File: config.mk
export PLATFORM = ihp-sg13g2
export DESIGN_NAME = vga_write_arbiter_flat
export DESIGN_NICKNAME = d
export VERILOG_FILES = /design/src/rtl/vga_arb_pkg.sv /design/src/rtl/vga_write_arbiter_if.sv /design/src/rtl/vga_write_arbiter_rr_arbiter.sv /design/src/rtl/vga_write_arbiter.sv /design/src/flat_wrapper.sv
export SDC_FILE = /design/constraint.sdc
export NUM_CORES = 1
export LEC_CHECK = 0
export BUFFER_PORTS_ARGS = -buffer_cell sg13g2_buf_2
export CAP_MARGIN = 15
export CORE_MARGIN = 25
export CORE_UTILIZATION = 25
export DETAILED_ROUTE_END_ITERATION = 16
export GPL_ROUTABILITY_DRIVEN = 0
export HOLD_SLACK_MARGIN = 0.12
export SYNTH_ARGS = -nofsm -noshare
export SYNTH_HDL_FRONTEND = slang
export SYNTH_SLANG_ARGS = --single-unit
File: constraint.sdc
create_clock -name clk48 -period 0.98 [get_ports clk48]
set_input_delay 0.098 -clock clk48 [delete_from_list [all_inputs] [get_ports clk48]]
set_output_delay 0.098 -clock clk48 [all_outputs]
set_load 0.01 [all_outputs]
File: src/rtl/vga_arb_pkg.sv
// Shared widths, defaults and state encoding for the VGA text-buffer write arbiter.
package vga_arb_pkg;

  localparam int unsigned ADDR_W           = 14;
  localparam int unsigned DATA_W           = 8;
  localparam int unsigned SCREEN_CELLS_DEF = 4800;
  localparam logic [DATA_W-1:0] CLEAR_CHAR_DEF = 8'h20;

  typedef enum logic {
    ARB,
    CLEAR
  } state_e;

endpackage

File: src/rtl/vga_write_arbiter_if.sv
// Bundled per-requester write request bus; requester i occupies slice i of each vector.
interface vga_write_arbiter_if
  import vga_arb_pkg::*;
#(
  parameter int unsigned NREQ = 2
) ();

  logic [NREQ-1:0]        req_valid;
  logic [NREQ*ADDR_W-1:0] req_addr;
  logic [NREQ*DATA_W-1:0] req_data;
  logic [NREQ-1:0]        req_ready;

  modport master (
    output req_valid,
    output req_addr,
    output req_data,
    input  req_ready
  );

  modport slave (
    input  req_valid,
    input  req_addr,
    input  req_data,
    output req_ready
  );

endinterface

File: src/rtl/vga_write_arbiter_rr_arbiter.sv
// Combinational round-robin picker: first asserted request at or above ptr, wrapping at NREQ.
module rr_arbiter #(
  parameter int unsigned NREQ = 2,
  localparam int unsigned PTR_W = (NREQ > 1) ? $clog2(NREQ) : 1
) (
  input  logic [NREQ-1:0]  req,
  input  logic [PTR_W-1:0] ptr,
  output logic [NREQ-1:0]  grant
);

  logic             found;
  logic [PTR_W:0]   sum;
  logic [PTR_W-1:0] idx;

  always_comb begin
    grant = '0;
    found = 1'b0;
    sum   = '0;
    idx   = '0;
    for (int unsigned k = 0; k < NREQ; k++) begin
      sum = {1'b0, ptr} + (PTR_W + 1)'(k);
      if (sum >= (PTR_W + 1)'(NREQ)) begin
        sum = sum - (PTR_W + 1)'(NREQ);
      end
      idx = sum[PTR_W-1:0];
      if (!found && req[idx]) begin
        grant[idx] = 1'b1;
        found      = 1'b1;
      end
    end
  end

endmodule

File: src/rtl/vga_write_arbiter.sv
// Single-port display buffer write arbiter: round-robin requesters plus a full-screen clear sweep.
module vga_write_arbiter
  import vga_arb_pkg::*;
#(
  parameter int unsigned       NREQ         = 2,
  parameter int unsigned       SCREEN_CELLS = SCREEN_CELLS_DEF,
  parameter logic [DATA_W-1:0] CLEAR_CHAR   = CLEAR_CHAR_DEF
) (
  input  logic                clk48,
  input  logic                rst,
  vga_write_arbiter_if.slave  bus,
  input  logic                clear_start,
  output logic                clear_busy,
  output logic                clear_done,
  output logic [ADDR_W-1:0]   vga_waddr,
  output logic [DATA_W-1:0]   vga_wdata,
  output logic                vga_wr_en
);

  localparam int unsigned PTR_W = (NREQ > 1) ? $clog2(NREQ) : 1;

  state_e            state_q, state_d;
  logic [PTR_W-1:0]  ptr_q, ptr_d;
  logic [ADDR_W-1:0] cnt_q, cnt_d;
  logic              wr_en_q, wr_en_d;
  logic [ADDR_W-1:0] waddr_q, waddr_d;
  logic [DATA_W-1:0] wdata_q, wdata_d;
  logic              busy_q, busy_d;
  logic              done_q, done_d;
  logic [NREQ-1:0]   grant;

  rr_arbiter #(
    .NREQ (NREQ)
  ) u_rr (
    .req   (bus.req_valid),
    .ptr   (ptr_q),
    .grant (grant)
  );

  // A same-cycle clear_start pre-empts every requester.
  assign bus.req_ready = (state_q == ARB && !clear_start && !rst) ? grant : '0;

  always_comb begin
    state_d = state_q;
    ptr_d   = ptr_q;
    cnt_d   = cnt_q;
    wr_en_d = 1'b0;
    waddr_d = waddr_q;
    wdata_d = wdata_q;
    busy_d  = 1'b0;
    done_d  = 1'b0;
    unique case (state_q)
      ARB: begin
        if (clear_start) begin
          state_d = CLEAR;
          cnt_d   = '0;
          busy_d  = 1'b1;
        end else begin
          for (int unsigned i = 0; i < NREQ; i++) begin
            if (bus.req_ready[i]) begin
              wr_en_d = 1'b1;
              waddr_d = bus.req_addr[i*ADDR_W +: ADDR_W];
              wdata_d = bus.req_data[i*DATA_W +: DATA_W];
              ptr_d   = (i == NREQ - 1) ? '0 : PTR_W'(i + 1);
            end
          end
        end
      end
      CLEAR: begin
        wr_en_d = 1'b1;
        waddr_d = cnt_q;
        wdata_d = CLEAR_CHAR;
        busy_d  = 1'b1;
        // Busy stays high through the final write; done coincides with it.
        if (cnt_q == ADDR_W'(SCREEN_CELLS - 1)) begin
          state_d = ARB;
          cnt_d   = '0;
          done_d  = 1'b1;
        end else begin
          cnt_d = cnt_q + 1'b1;
        end
      end
      default: state_d = ARB;
    endcase
  end

  always_ff @(posedge clk48) begin
    if (rst) begin
      state_q <= ARB;
      ptr_q   <= '0;
      cnt_q   <= '0;
      wr_en_q <= 1'b0;
      waddr_q <= '0;
      wdata_q <= '0;
      busy_q  <= 1'b0;
      done_q  <= 1'b0;
    end else begin
      state_q <= state_d;
      ptr_q   <= ptr_d;
      cnt_q   <= cnt_d;
      wr_en_q <= wr_en_d;
      waddr_q <= waddr_d;
      wdata_q <= wdata_d;
      busy_q  <= busy_d;
      done_q  <= done_d;
    end
  end

  assign vga_wr_en  = wr_en_q;
  assign vga_waddr  = waddr_q;
  assign vga_wdata  = wdata_q;
  assign clear_busy = busy_q;
  assign clear_done = done_q;

endmodule
File: src/flat_wrapper.sv
// flat-port wrapper written by rule: the top's interface ports become plain ports
module vga_write_arbiter_flat import vga_arb_pkg::*;
#(
  parameter int unsigned       NREQ         = 2,
  parameter int unsigned       SCREEN_CELLS = SCREEN_CELLS_DEF,
  parameter logic [DATA_W-1:0] CLEAR_CHAR   = CLEAR_CHAR_DEF
)
  (clk48, rst, clear_start, clear_busy, clear_done, vga_waddr, vga_wdata, vga_wr_en, bus_req_valid, bus_req_addr, bus_req_data, bus_req_ready);
  vga_write_arbiter_if #(.NREQ(NREQ)) bus_i ();
  input  logic clk48;
  input  logic rst;
  input  logic clear_start;
  output logic clear_busy;
  output logic clear_done;
  output logic [ADDR_W-1:0] vga_waddr;
  output logic [DATA_W-1:0] vga_wdata;
  output logic vga_wr_en;
  input wire logic [$bits(bus_i.req_valid)-1:0] bus_req_valid;
  input wire logic [$bits(bus_i.req_addr)-1:0] bus_req_addr;
  input wire logic [$bits(bus_i.req_data)-1:0] bus_req_data;
  output wire logic [$bits(bus_i.req_ready)-1:0] bus_req_ready;
  assign bus_i.req_valid = bus_req_valid;
  assign bus_i.req_addr = bus_req_addr;
  assign bus_i.req_data = bus_req_data;
  assign bus_req_ready = bus_i.req_ready;
  vga_write_arbiter #(.NREQ(NREQ), .SCREEN_CELLS(SCREEN_CELLS), .CLEAR_CHAR(CLEAR_CHAR)) u_core (.clk48(clk48), .rst(rst), .bus(bus_i), .clear_start(clear_start), .clear_busy(clear_busy), .clear_done(clear_done), .vga_waddr(vga_waddr), .vga_wdata(vga_wdata), .vga_wr_en(vga_wr_en));
endmodule
# [Word level (Yosys, flattened, before mapping)]
# Index checks and enable logic that the tools add are counted.
[op_classes] eq_ne=4 mux=36 bitwise=3 addsub=4 magnitude_cmp=6 reduce_logical=12
[op_table] operator="14-bit 2-to-1 mux" n=5
[op_table] operator="14-bit case mux with 2 select lines" n=2
[op_table] operator="8-bit 2-to-1 mux" n=3
[op_table] operator="1-bit 2-to-1 mux" n=17
[op_table] operator="8-bit case mux with 2 select lines" n=1
[op_table] operator="14-bit by 1-bit adder with 14-bit output (second input constant)" n=1
[op_table] operator="14-bit by 13-bit == test with 1-bit output (second input constant)" n=1
[op_table] operator="2-bit 2-to-1 mux" n=3
[op_table] operator="1-bit case mux with 2 select lines" n=3
[op_table] operator="1-bit logical AND" n=5
[op_table] operator="1-bit by 2-bit < comparator with 1-bit output (second input constant)" n=2
[op_table] operator="2-bit != test (second input constant)" n=2
[op_table] operator="1-bit zero test" n=3
[op_table] operator="3-bit != test (second input constant)" n=1
[op_table] operator="3-bit AND reduction" n=1
[op_table] operator="1-bit by 1-bit adder with 2-bit output (second input constant)" n=1
[op_table] operator="1-bit demux with 1-bit select" n=2
[op_table] operator="1-bit greater-or-equal comparator (second input constant)" n=2
[op_table] operator="1-bit by 2-bit greater-or-equal comparator with 1-bit output (second input constant)" n=1
[op_table] operator="2-bit greater-or-equal comparator (second input constant)" n=1
[op_table] operator="1-bit inverter" n=2
[op_table] operator="2-bit OR" n=1
[op_table] operator="2-bit AND reduction" n=1
[op_table] operator="2-bit nonzero test" n=1
[op_table] operator="2 further kinds" n=3
[totals] input_bits=49 reg_bits=41 output_inout_bits=27

# [Longest topological paths before layout]
# Gate-level depths: netlist (run 1).
[logic_depth] word_depth=14 depth_mapped=8 ltp_nobuf=5

# [Cells and area by module]
# A second synthesis (run 1) with hierarchy kept.
[hier_totals] cells_unflattened=255 area_unflattened_um2=4114.6
[modules_own_cells] mod="vga_write_arbiter" cells_per_inst=251 instances=1 area_each_um2=4082.0
[modules_own_cells] mod="rr_arbiter" cells_per_inst=4 instances=1 area_each_um2=32.7

# [Worst setup path before layout (run 1)]
# No wires, ideal clock.
[synth_timing] path_type="reg-to-reg" startpoint="register u_core.cnt_q[1]" endpoint="register u_core.cnt_q[13]" required_time_ps=854 stages_incl_launch_ff=7 setup_ps=126 path_slack_ps=-106 period_less_slack_ps=1086 path_buffers=1 arrival_ps=960 cell_sequence="dfrbpq_1 -> nand4_1 -> buf_4 -> nor4_2 -> nand3_1 -> mux2_1 -> a21oi_1"
[synth_between] elab_chain_len=3 word_cells_on_any_way=4 cone_classes="add/sub: 1; eq/ne: 1; mux: 2"
[synth_lines] element="start: declaration" line_no="vga_write_arbiter.sv:24" source="logic [ADDR_W-1:0] cnt_q, cnt_d;"
[synth_lines] element="start signal: assignment" line_no="vga_write_arbiter.sv:100" source="cnt_q <= cnt_d;"
[synth_lines] element="14-bit by 1-bit adder with 14-bit output / 14-bit by 13-bit == test with 1-bit output (equally long branches)" line_no="vga_write_arbiter.sv:80, vga_write_arbiter.sv:75"
[synth_lines] element="14-bit 2-to-1 mux (*)" line_no="vga_write_arbiter.sv:75" source="if (cnt_q == ADDR_W'(SCREEN_CELLS - 1)) begin"
[synth_lines] element="14-bit case mux with 2 select lines (*)" line_no="vga_write_arbiter.sv:52" source="unique case (state_q)"
# Every way passes the cells marked *; elsewhere a longest branch is shown, timed or not.
# A chain may end at the register's enable or synchronous reset.

# [Final worst setup path (run 1)]
[layout_timing] startpoint="register u_core.state_q" endpoint="output port bus_req_ready[1]"
[layout_between] elab_chain_len=4
[layout_lines] element="start: declaration" line_no="vga_write_arbiter.sv:22" source="state_e state_q, state_d;"
[layout_lines] element="start signal: assignment" line_no="vga_write_arbiter.sv:98" source="state_q <= state_d;"
[layout_lines] element="1-bit inverter (no source line)"
[layout_lines] element="1-bit logical AND (2 in a row)" line_no="vga_write_arbiter.sv:41" source="assign bus.req_ready = (state_q == ARB && !clear_start && !rst) ? grant : '0;"
[layout_lines] element="2-bit 2-to-1 mux" line_no="vga_write_arbiter.sv:41"
[layout_lines] element="end: declaration" line_no="flat_wrapper.sv:21" source="output wire logic [$bits(bus_i.req_ready)-1:0] bus_req_ready;"
# No other way between the ends.

==> results of run 1 <==
==> cell families (layout without fill, tap and decap cells) <==
group | after synthesis | count (layout) | synth area share, %
compound gates | 54 | 54 | 12.14
buf+inv | 29 | 188 | 6.493
flops | 41 | 41 | 46.67
mux | 25 | 25 | 10.54
other cells | 1 | 41 | 0.1686
simple gates | 111 | 111 | 23.99
==> state kept, by name, indices dropped and copies added (netlist names) <==
| signal | cells |
|---|---|
| u_core.vga_wr_en | 1 |
| u_core.cnt_q | 14 |
| u_core.ptr_q | 1 |
| u_core.vga_wdata | 8 |
| u_core.clear_busy | 1 |
| u_core.clear_done | 1 |
| u_core.state_q | 1 |
| u_core.vga_waddr | 14 |
==> metal layers <==
layer | wire, um | global-route usage (%)
Metal2 | 5985 | 10.50
Metal4 | 143 | 0
Metal5 | 0 | 0
Metal3 | 4911 | 7.260
==> synth_stat cells (6+ instances only) <==
cell type	number	area share, %
dfrbpq_1	41	47
mux2_1	25	11
a21oi_1	22	4.6
nor2_1	21	3.5
o21ai_1	21	4.4
nand2_1	20	3.4
nand3_1	16	3.4
buf_1	11	1.9
inv_1	11	1.4
nor3_1	11	2.3
nand3b_1	10	3.0
nand4_1	7	1.8
nor2_2	6	1.5
==> placed cells by master (no fill, tap or decap), types with 3 or more instances in the layout <==
master / synthesis / layout
nor3_2: 2 / 5
buf_4: 2 / 13
nand2_1: 20 / 17
and2_1: 3 / 3
nor2_2: 6 / 17
buf_2: 2 / 94
nor4_2: 1 / 4
nor3_1: 11 / 8
nand4_1: 7 / 7
nor2b_1: 3 / 3
a21oi_1: 22 / 20
buf_1: 11 / 48
nand3_1: 16 / 16
inv_1: 11 / 17
a21o_1: 5 / 5
dfrbpq_2: 0 / 3
nand2_2: 0 / 3
tiehi: 1 / 41
nand3b_1: 10 / 10
dfrbpq_1: 41 / 38
nand2b_1: 5 / 4
a22oi_1: 5 / 5
buf_8: 2 / 13
nor2_1: 21 / 10
o21ai_1: 21 / 21
mux2_1: 25 / 25
==> how the worst max path moves through the flow <==
stage | endpoint | slack (ps) | cells after the start
floorplan | u_core.vga_wdata[7] | -30 | 7
global placement | u_core.cnt_q[2] | -90 | 6
CTS | bus_req_ready[1] | -110 | 6
finish | bus_req_ready[1] | -70 | 6
global route | bus_req_ready[1] | -180 | 6
detailed placement | u_core.cnt_q[2] | -120 | 6
==> layout make-up <==
type	count	area, sq um	area share [%]
Timing Repair Buffer	161	1628	25.79
Inverter	11	72.58	1.150
Tie cell	41	297.6	4.715
Sequential cell	41	2014	31.91
Multi-Input combinational cell	190	2130	33.76
Clock buffer	9	130.6	2.070
Clock inverter	7	38.10	0.6038
==> stage by stage <==
stage          power (W)  cells
3_3_place_gp    0.002746    425
4_1_cts         0.003542    453
5_1_grt         0.003700    460
2_1_floorplan   0.002565    301
6_report        0.003558    460
3_5_place_dp    0.002756    425
==> power by group through the flow <==
stage	sequential [W]	combinational, W	clock [W]
after floorplan	0.00238	0.000186	0
after global placement	0.00237	0.000377	0
after detailed placement	0.00237	0.000385	0
after CTS	0.00234	0.000408	0.000793
after global routing	0.00234	0.000490	0.000867
final	0.00234	0.000447	0.000770
==> worst min-delay path, cell delays in order <==
cell and delay (ps):
buf_2 60, mux2_1 100, nand2_1 40, a21oi_1 50
==> what timing repair did <==
action	in CTS	in global routing
endpoints found under the hold margin	1	0
hold buffers	1	0
resized for setup	18	39
setup buffers	13	9
pin swaps	11	8
setup endpoints to repair	41	42
==> run summary, run 1 <==
Peak Freq: 0.9484 GHz
Initial DRC count: 113
Tcrit/Tclk final: 107.6%
Final Hold Viols: 0
Hold Path Class: input port to flop
Grt ovf: 0
Setup_tns: -1238 ps
Int Pwr: 0.002919 W
Post-layout util: 37.61%
Crit path kind: flop to output port
Register bit count reported by yosys: 41
Flop pwr share: 65.8%
Max-cap violations: 0
Hold Crit Depth: 4
CTS tree: built
Ys flop type: dfrbpq_1
Final ANT Viol Nets: 0
CP dominant cell by count: buf_8
Synthesized instance count: 261
Share of cells above drive strength 1: 34.35%
CP max FO: 7
N_taps: 0
Post-layout min period: 1054 ps
Cell Area, Synth: 0.004304 sq mm
Result of the run: finished with violations
Worst reg-to-reg setup slack: -60 ps
Worst slew margin: 92.53%
Max-fanout violation count: 0
# diodes: 0
DRC Markers: 0
Buffer depth of the longest clock path: 2
Vias post-DR: 2368
Fill cells: 1092
Pre-Repair DR Iteration Count: 4
Final wirelength: 11040 um
Total die area: 0.03284 sq mm
Worst Tran Pin Value: 187.3 ps
Wire length per cell: 24.00 um
Leak Pwr: 687.2 nW
Failing checks: negative setup slack
Setup crit start: u_core.state_q
Clk_skew: 4.557 ps
Worst setup margin: -74.42 ps
Die width: 181.2 um
RSZ-0062 raised after global routing: yes
Hold Crit Start: bus_req_data[1]
Die Span Y: 181.2 um
Initial antenna violation count: 0
Reg2reg path depth: 7
Vias in the first global route: 2444
Comb power frac: 12.6%
WP data required: 880 ps
Ports: 76
CP peak stage delay: 190 ps
Row cnt: 34
Reg2reg start: u_core.state_q
Worst path arrival time: 960 ps
Clock transition at path regs: 50 ps
Net Sw Frac: 17.95%
Layout Nets: 504
Place WS: -120.9 ps
# H-tree levels: 3
CP Buf/Inv Count: 4
Avg Inst Size Synth: 16.49 sq um
Clock Power Share: 21.6%
Post-synthesis sequential area ratio: 46.67%
Cell Pwr Density: 563.8 mW/mm^2
Final Max Tran Viols: 0
TritonCTS buffer count: 9
Vias per Instance: 5.148
Crit. End Element: output port
Clock Sinks: 41
Initial Util: 25.65%
YS warnings: 1
R2R Path End: u_core.vga_waddr[4]
# port buffers: 75
DP HPWL: 8862 um
Finished Cell Area: 0.006310 sq mm
Core footprint: 0.01678 sq mm
Root Buffer Master: buf_4
Peak VDD IR: 11.56 mV
Netlist cell types: 30
CP Launch Type: flop
Area growth, synth to finish: 46.63%
Critical-path top delay cell: dfrbpq_2
Delay-heaviest family, CP: buffers and inverters
Setup violations, final: 31
Hold slack: 149.3 ps
Cell Chain, Critical Path: nor3_2 -> nand3_1 -> buf_8 -> buf_16 -> inv_8 -> buf_8
Worst skew pair latency: 230 ps
Placed Area: 0.005681 sq mm
First-pass GRT wire length: 16080 um
Psw: 0.0006388 W
Hold Crit Endpoint: u_core.vga_wdata[1]
Largest net degree at the start of global routing: 9
All-layer global routing usage: 4.355%
Power figures use the tool's default switching activity.
==> inputs of run 2 (changes only) <==
- SYNTH_HIERARCHICAL: unset -> 1
==> run 2 against run 1 <==
  * The flow still finishes with violations (negative setup slack)
  * Clock skew rose by 6.0 ps
  * Worst setup slack worse by 31 ps
  * Core utilization is 0.91 points higher
  * Area after synthesis is 4.4% lower
  * Cell count decreased by 0.43%
  * Worst hold slack got worse by 22 ps
  * Sequential share of layout area up 0.95 points
  * Clock-buffer cell count unchanged
  * Critical path depth increased by 3
  * First-iteration DRC count rose by 45%
  * Combinational power increased by 8.1%
  * Critical endpoint is now u_core/vga_waddr[12]
==> run summary, run 2 <==
Placed insts: 424
Hold Crit Start: rst
Finished Cell Area: 0.006134 sq mm
Initial DRC count: 164
Area growth, synth to finish: 49.07%
Pre-Repair DR Iteration Count: 4
Final Hold Viols: 0
Hold Path Class: input port to flop
# H-tree levels: 3
TritonCTS buffer count: 9
All-layer global routing usage: 4.553%
Synthesized instance count: 255
Top cells by area, synth: dfrbpq_1 (49%), mux2_1 (9.7%), o21ai_1 (6.6%)
Worst Tran Pin Value: 176.3 ps
Max-fanout violation count: 0
Worst skew pair latency: 230 ps
CTS tree: built
Core footprint: 0.01593 sq mm
WL Metal4: 271 um
Count leader, synth: dfrbpq_1
Ys flop type: dfrbpq_1
DRC Markers: 0
Failing checks: negative setup slack
Die width: 178.3 um
Vias in the first global route: 2456
Initial Util: 25.84%
Share of cells above drive strength 1: 31.88%
Peak VDD IR: 15.70 mV
Grt ovf: 0
Count of hold-fix buffers inserted at cts: 0
Final ANT Viol Nets: 0
Netlist cell types: 29
Leak Pwr: 637.8 nW
# diodes: 0
Crit. End Element: flop
Initial antenna violation count: 0
Tcrit/Tclk final: 110.7%
Row cnt: 33
Avg Inst Size Synth: 16.14 sq um
Placed Area: 0.005567 sq mm
CP Launch Type: flop
Wire length per cell: 23.19 um
Delay-heaviest family, CP: simple AND/OR/NAND/NOR gates
Worst slew margin: 92.97%
Final instance count without filler cells: 458
Critical-path top delay cell: dfrbpq_2
Clock Sinks: 41
Max-cap violations: 0
Commonest cells post-synth: dfrbpq_1 (41), o21ai_1 (30), nor2_1 (24)
CP max FO: 4
Post-layout min period: 1085 ps
Largest net degree at the start of global routing: 9
N_taps: 0
Die Span Y: 178.3 um
Vias post-DR: 2379
Commonest non-fill, non-tap cells in the layout: buf_2 (85), buf_1 (59), tiehi (41)
# port buffers: 75
Vias per Instance: 5.194
Cell Area, Synth: 0.004115 sq mm
Peak Freq: 0.9214 GHz
Cell Pwr Density: 591.7 mW/mm^2
Ports: 76
Hold slack: 127.7 ps
Top cell type by total area after synthesis: dfrbpq_1
Worst setup margin: -105.3 ps
WL Metal2: 6325 um
Clock transition at path regs: 50 ps
Setup crit start: u_core/ptr_q
DP HPWL: 8866 um
Setup violations, final: 29
Metal3 wire length: 4024 um
Post-synthesis sequential area ratio: 48.81%
RSZ-0062 raised after global routing: yes
Crit path kind: flop to flop
Cell Chain, Critical Path: nand2b_1 -> and2_2 -> nor2_2 -> nor2_2 -> buf_1 -> a21oi_2 -> buf_1 -> a22oi_1 -> o21ai_1
Clk_skew: 10.54 ps
Commonest non-fill, non-tap cell in the layout: buf_2
Synth top area share: 48.81%
Buffer depth of the longest clock path: 2
CP Buf/Inv Count: 2
Worst path arrival time: 1190 ps
Final Max Tran Viols: 0
Reg2reg start: u_core/ptr_q
Layout Nets: 502
Total die area: 0.03179 sq mm
WP data required: 1090 ps
Root Buffer Master: buf_4
Final wirelength: 10620 um
Result of the run: finished with violations
Fill cells: 1052
CP peak stage delay: 200 ps
YS warnings: 5
First-pass GRT wire length: 16160 um
Register bit count reported by yosys: 41
==> run 2: cell count changes in the layout (fill, tap and decap cells not counted), moves of 8 or more <==
| cell | previous run | this run |
|---|---|---|
| nor2_1 | 10 | 19 |
| o21ai_1 | 21 | 30 |
| nor3_1 | 8 | 0 |
| nor2_2 | 17 | 5 |
| nand3b_1 | 10 | 0 |
| buf_2 | 94 | 85 |
| inv_1 | 17 | 25 |
| nand2_2 | 3 | 13 |
| buf_1 | 48 | 59 |
==> run 2: stage by stage <==
stage / TNS, ps / total power [W] / setup WS (ps) / utilization, %
after floorplan: -655.1 / 0.002618 / -61.81 / -
after global placement: -874.4 / 0.002823 / -111.8 / 34.95
after detailed placement: -1793 / 0.002831 / -145.1 / 34.95
after CTS: -1939 / 0.003638 / -99.19 / 37.84
after global routing: -4611 / 0.003789 / -185.7 / 38.52
final: -1877 / 0.003630 / -105.3 / 38.52
==> run 2: area by class of cell <==
| cell class | count | area (sq um) | share of cell area (%) |
|---|---|---|---|
| clock buffer | 9 | 130.6 | 2.130 |
| sequential | 41 | 2016 | 32.86 |
| multi-input combinational | 181 | 1952 | 31.82 |
| tie | 41 | 297.6 | 4.851 |
| clock inverter | 7 | 38.10 | 0.6211 |
| timing repair buffer | 160 | 1584 | 25.82 |
| inverter | 19 | 116.1 | 1.893 |
==> run 2: report_power, final <==
group	switching, W	internal (W)	total (W)
Sequential	0.0000270	0.00235	0.00237
Combinational	0.000234	0.000250	0.000483
Clock	0.000412	0.000359	0.000772
Total	0.000673	0.00296	0.00363
==> run 2: worst register-to-register path, stage delays in order, from the launching register on <==
cell	delay [ps]
dfrbpq_2	200
nand2b_1	80
and2_2	100
nor2_2	80
nor2_2	60
buf_1	80
a21oi_2	120
buf_1	110
a22oi_1	60
o21ai_1	90
==> run 2: path summary, 6_finish.rpt <==
check	endpoint	slack (ps)	cells after the start
max	u_core/vga_waddr[12]	-110	9
max reg2reg	u_core/vga_waddr[12]	-110	9
min	u_core/clear_done	130	3
min reg2reg	u_core/vga_waddr[1]	290	2
==> run 2: cell families (layout without fill, tap and decap cells) <==
kind of cell	after synthesis	after routing	share of synthesized area, %
compound gates	67	67	15.82
mux	23	23	10.19
flops	41	41	48.81
buf+inv	32	195	6.129
simple gates	91	91	18.87
other cells	1	41	0.1764
==> run 2: metal layers <==
layer | share of wire, % | GRT usage [%]
Metal5 | 0 | 0
Metal4 | 2.6 | 0
Metal3 | 38 | 6.108
Metal2 | 60 | 12.91
==> run 2: what timing repair did <==
| item | in CTS | in global routing |
|---|---|---|
| resized for setup | 29 | 15 |
| pin swaps | 18 | 11 |
| endpoints found under the hold margin | 0 | 0 |
| endpoints found under the setup margin | 39 | 42 |
| setup buffers | 13 | 8 |
==> inputs of run 3 (changes only) <==
- clock period: 0.98 -> 1.3 ns (I/O delays scaled with it)
==> run 3 against run 2 <==
  * Critical path type unchanged
  * Critical path depth down 2
  * Wire length down 9.3%
  * Sequential share of layout area up 4.5 points
  * Clock skew down 3.8 ps
  * Sequential power down 24%
  * Global-route usage down 0.37 points
  * The run now ends clean
  * Core utilization down 4.8 points
  * Largest power group unchanged
  * Worst setup slack better by 220 ps
  * Non-clock buffer count down 53
==> run summary, run 3 (synthesis gave the netlist of run 2 again) <==
Ports: 76
Root Buffer Master: buf_4
First-pass GRT wire length: 14360 um
Die width: 178.3 um
Crit. End Element: flop
Share of cells above drive strength 1: 24.69%
Worst reg-to-reg setup slack: 120 ps
Vias post-DR: 2076
Total die area: 0.03179 sq mm
Max-fanout violation count: 0
Initial Util: 25.84%
Clock transition at path regs: 50 ps
Grt ovf: 0
Setup violations, final: 0
Final ANT Viol Nets: 0
Leak Pwr: 675.7 nW
Clk_skew: 6.763 ps
Clock Sinks: 41
Hold Crit Depth: 4
CP max FO: 8
Final Hold Viols: 0
Initial DRC count: 88
Vias per Instance: 5.126
# H-tree levels: 3
Setup_tns: 0 ps
Die Span Y: 178.3 um
Worst slew margin: 91.88%
Buffer depth of the longest clock path: 2
Area growth, synth to finish: 30.60%
Commonest non-fill, non-tap cells in the layout: buf_2 (81), dfrbpq_1 (41), tiehi (41)
Largest net degree at the start of global routing: 9
Reg2reg start: u_core/ptr_q
WP data required: 1420 ps
Setup crit end: u_core/vga_waddr[10]
Count of hold-fix buffers inserted at cts: 0
Final instance count without filler cells: 405
Final wirelength: 9629 um
Worst skew pair latency: 240 ps
DP HPWL: 8023 um
# port buffers: 75
Worst path arrival time: 1300 ps
Pre-Repair DR Iteration Count: 4
All-layer global routing usage: 4.183%
Fill cells: 1084
N_taps: 0
CP Launch Type: flop
Result of the run: completed
Commonest non-fill, non-tap cell in the layout: buf_2
Peak VDD IR: 7.312 mV
Layout Nets: 449
R2R Path End: u_core/vga_waddr[10]
Hold Path Class: input port to flop
Tcrit/Tclk final: 91.14%
RSZ-0062 raised after global routing: no
Vias in the first global route: 2189
Post-layout min period: 1185 ps
Initial antenna violation count: 0
DRC Markers: 0
CTS tree: built
Worst Tran Pin Value: 203.7 ps
Placed Area: 0.005137 sq mm
Reg2reg path depth: 7
Finished Cell Area: 0.005374 sq mm
TritonCTS buffer count: 9
Final Max Tran Viols: 0
Crit path kind: flop to flop
Placed insts: 382
Max-cap violations: 0
Cell Pwr Density: 493.3 mW/mm^2
Core footprint: 0.01593 sq mm
# diodes: 0
Peak Freq: 0.8440 GHz
Wire length per cell: 23.78 um
Row cnt: 33
Setup crit start: u_core/ptr_q
==> run 3: per-layer routing <==
layer   track usage (%)  vias up  wire [um]  part of all wire [%]
Metal1                -     1169          -                     -
Metal2            10.31      867       5184                    54
Metal3            6.804       40       4250                    44
Metal4                0        0        194                   2.0
Metal5                0        -          0                     0
==> run 3: final cells by class <==
type / instances / area (sq um) / share of cell area [%]
clock buffer: 9 / 130.6 / 2.431
sequential: 41 / 2009 / 37.37
clock inverter: 7 / 38.10 / 0.7090
multi-input combinational: 181 / 1851 / 34.44
tie: 41 / 297.6 / 5.537
inverter: 19 / 103.4 / 1.924
timing repair buffer: 107 / 945.3 / 17.59
==> run 3: worst min-delay path by stage <==
stage / startpoint / slack (ps) / to
6_report: bus_req_data[13] / 160 / u_core/vga_wdata[5]
5_1_grt: bus_req_data[2] / 150 / u_core/vga_wdata[2]
4_1_cts: bus_req_data[3] / 140 / u_core/vga_wdata[3]
3_5_place_dp: u_core/vga_waddr[11] / 280 / u_core/vga_waddr[11]
3_3_place_gp: u_core/vga_waddr[1] / 270 / u_core/vga_waddr[1]
2_1_floorplan: rst / 190 / u_core/clear_busy
==> run 3: what timing repair did <==
item,4_1_cts,5_1_grt
endpoints found under the hold margin,0,0
gates resized for setup,0,3
setup buffers,0,7
setup endpoints to repair,0,19
==> run 3: power by group <==
group | switching (W) | internal [W]
combinational | 0.000152 | 0.000134
sequential | 0.0000189 | 0.00177
clock | 0.000306 | 0.000270
==> run 3: worst max-delay path, cell delays in order, from the launching register on <==
cell,delay [ps]
dfrbpq_1,190
nand2b_1,80
and2_1,120
nor2_1,110
nor2_2,80
o21ai_1,170
buf_1,210
o21ai_1,100
==> run 3: stage by stage <==
step                      setup slack, ps  power [W]  hold WS [ps]  util (%)
after floorplan                     176.6   0.001963         193.5         -
after global placement              82.34   0.002088         273.9     32.25
after detailed placement            42.12   0.002095         277.4     32.25
after CTS                           21.77   0.002670         143.4     33.31
after global routing                17.73   0.002765         150.8     33.74
final                               115.1   0.002651         163.1     33.74
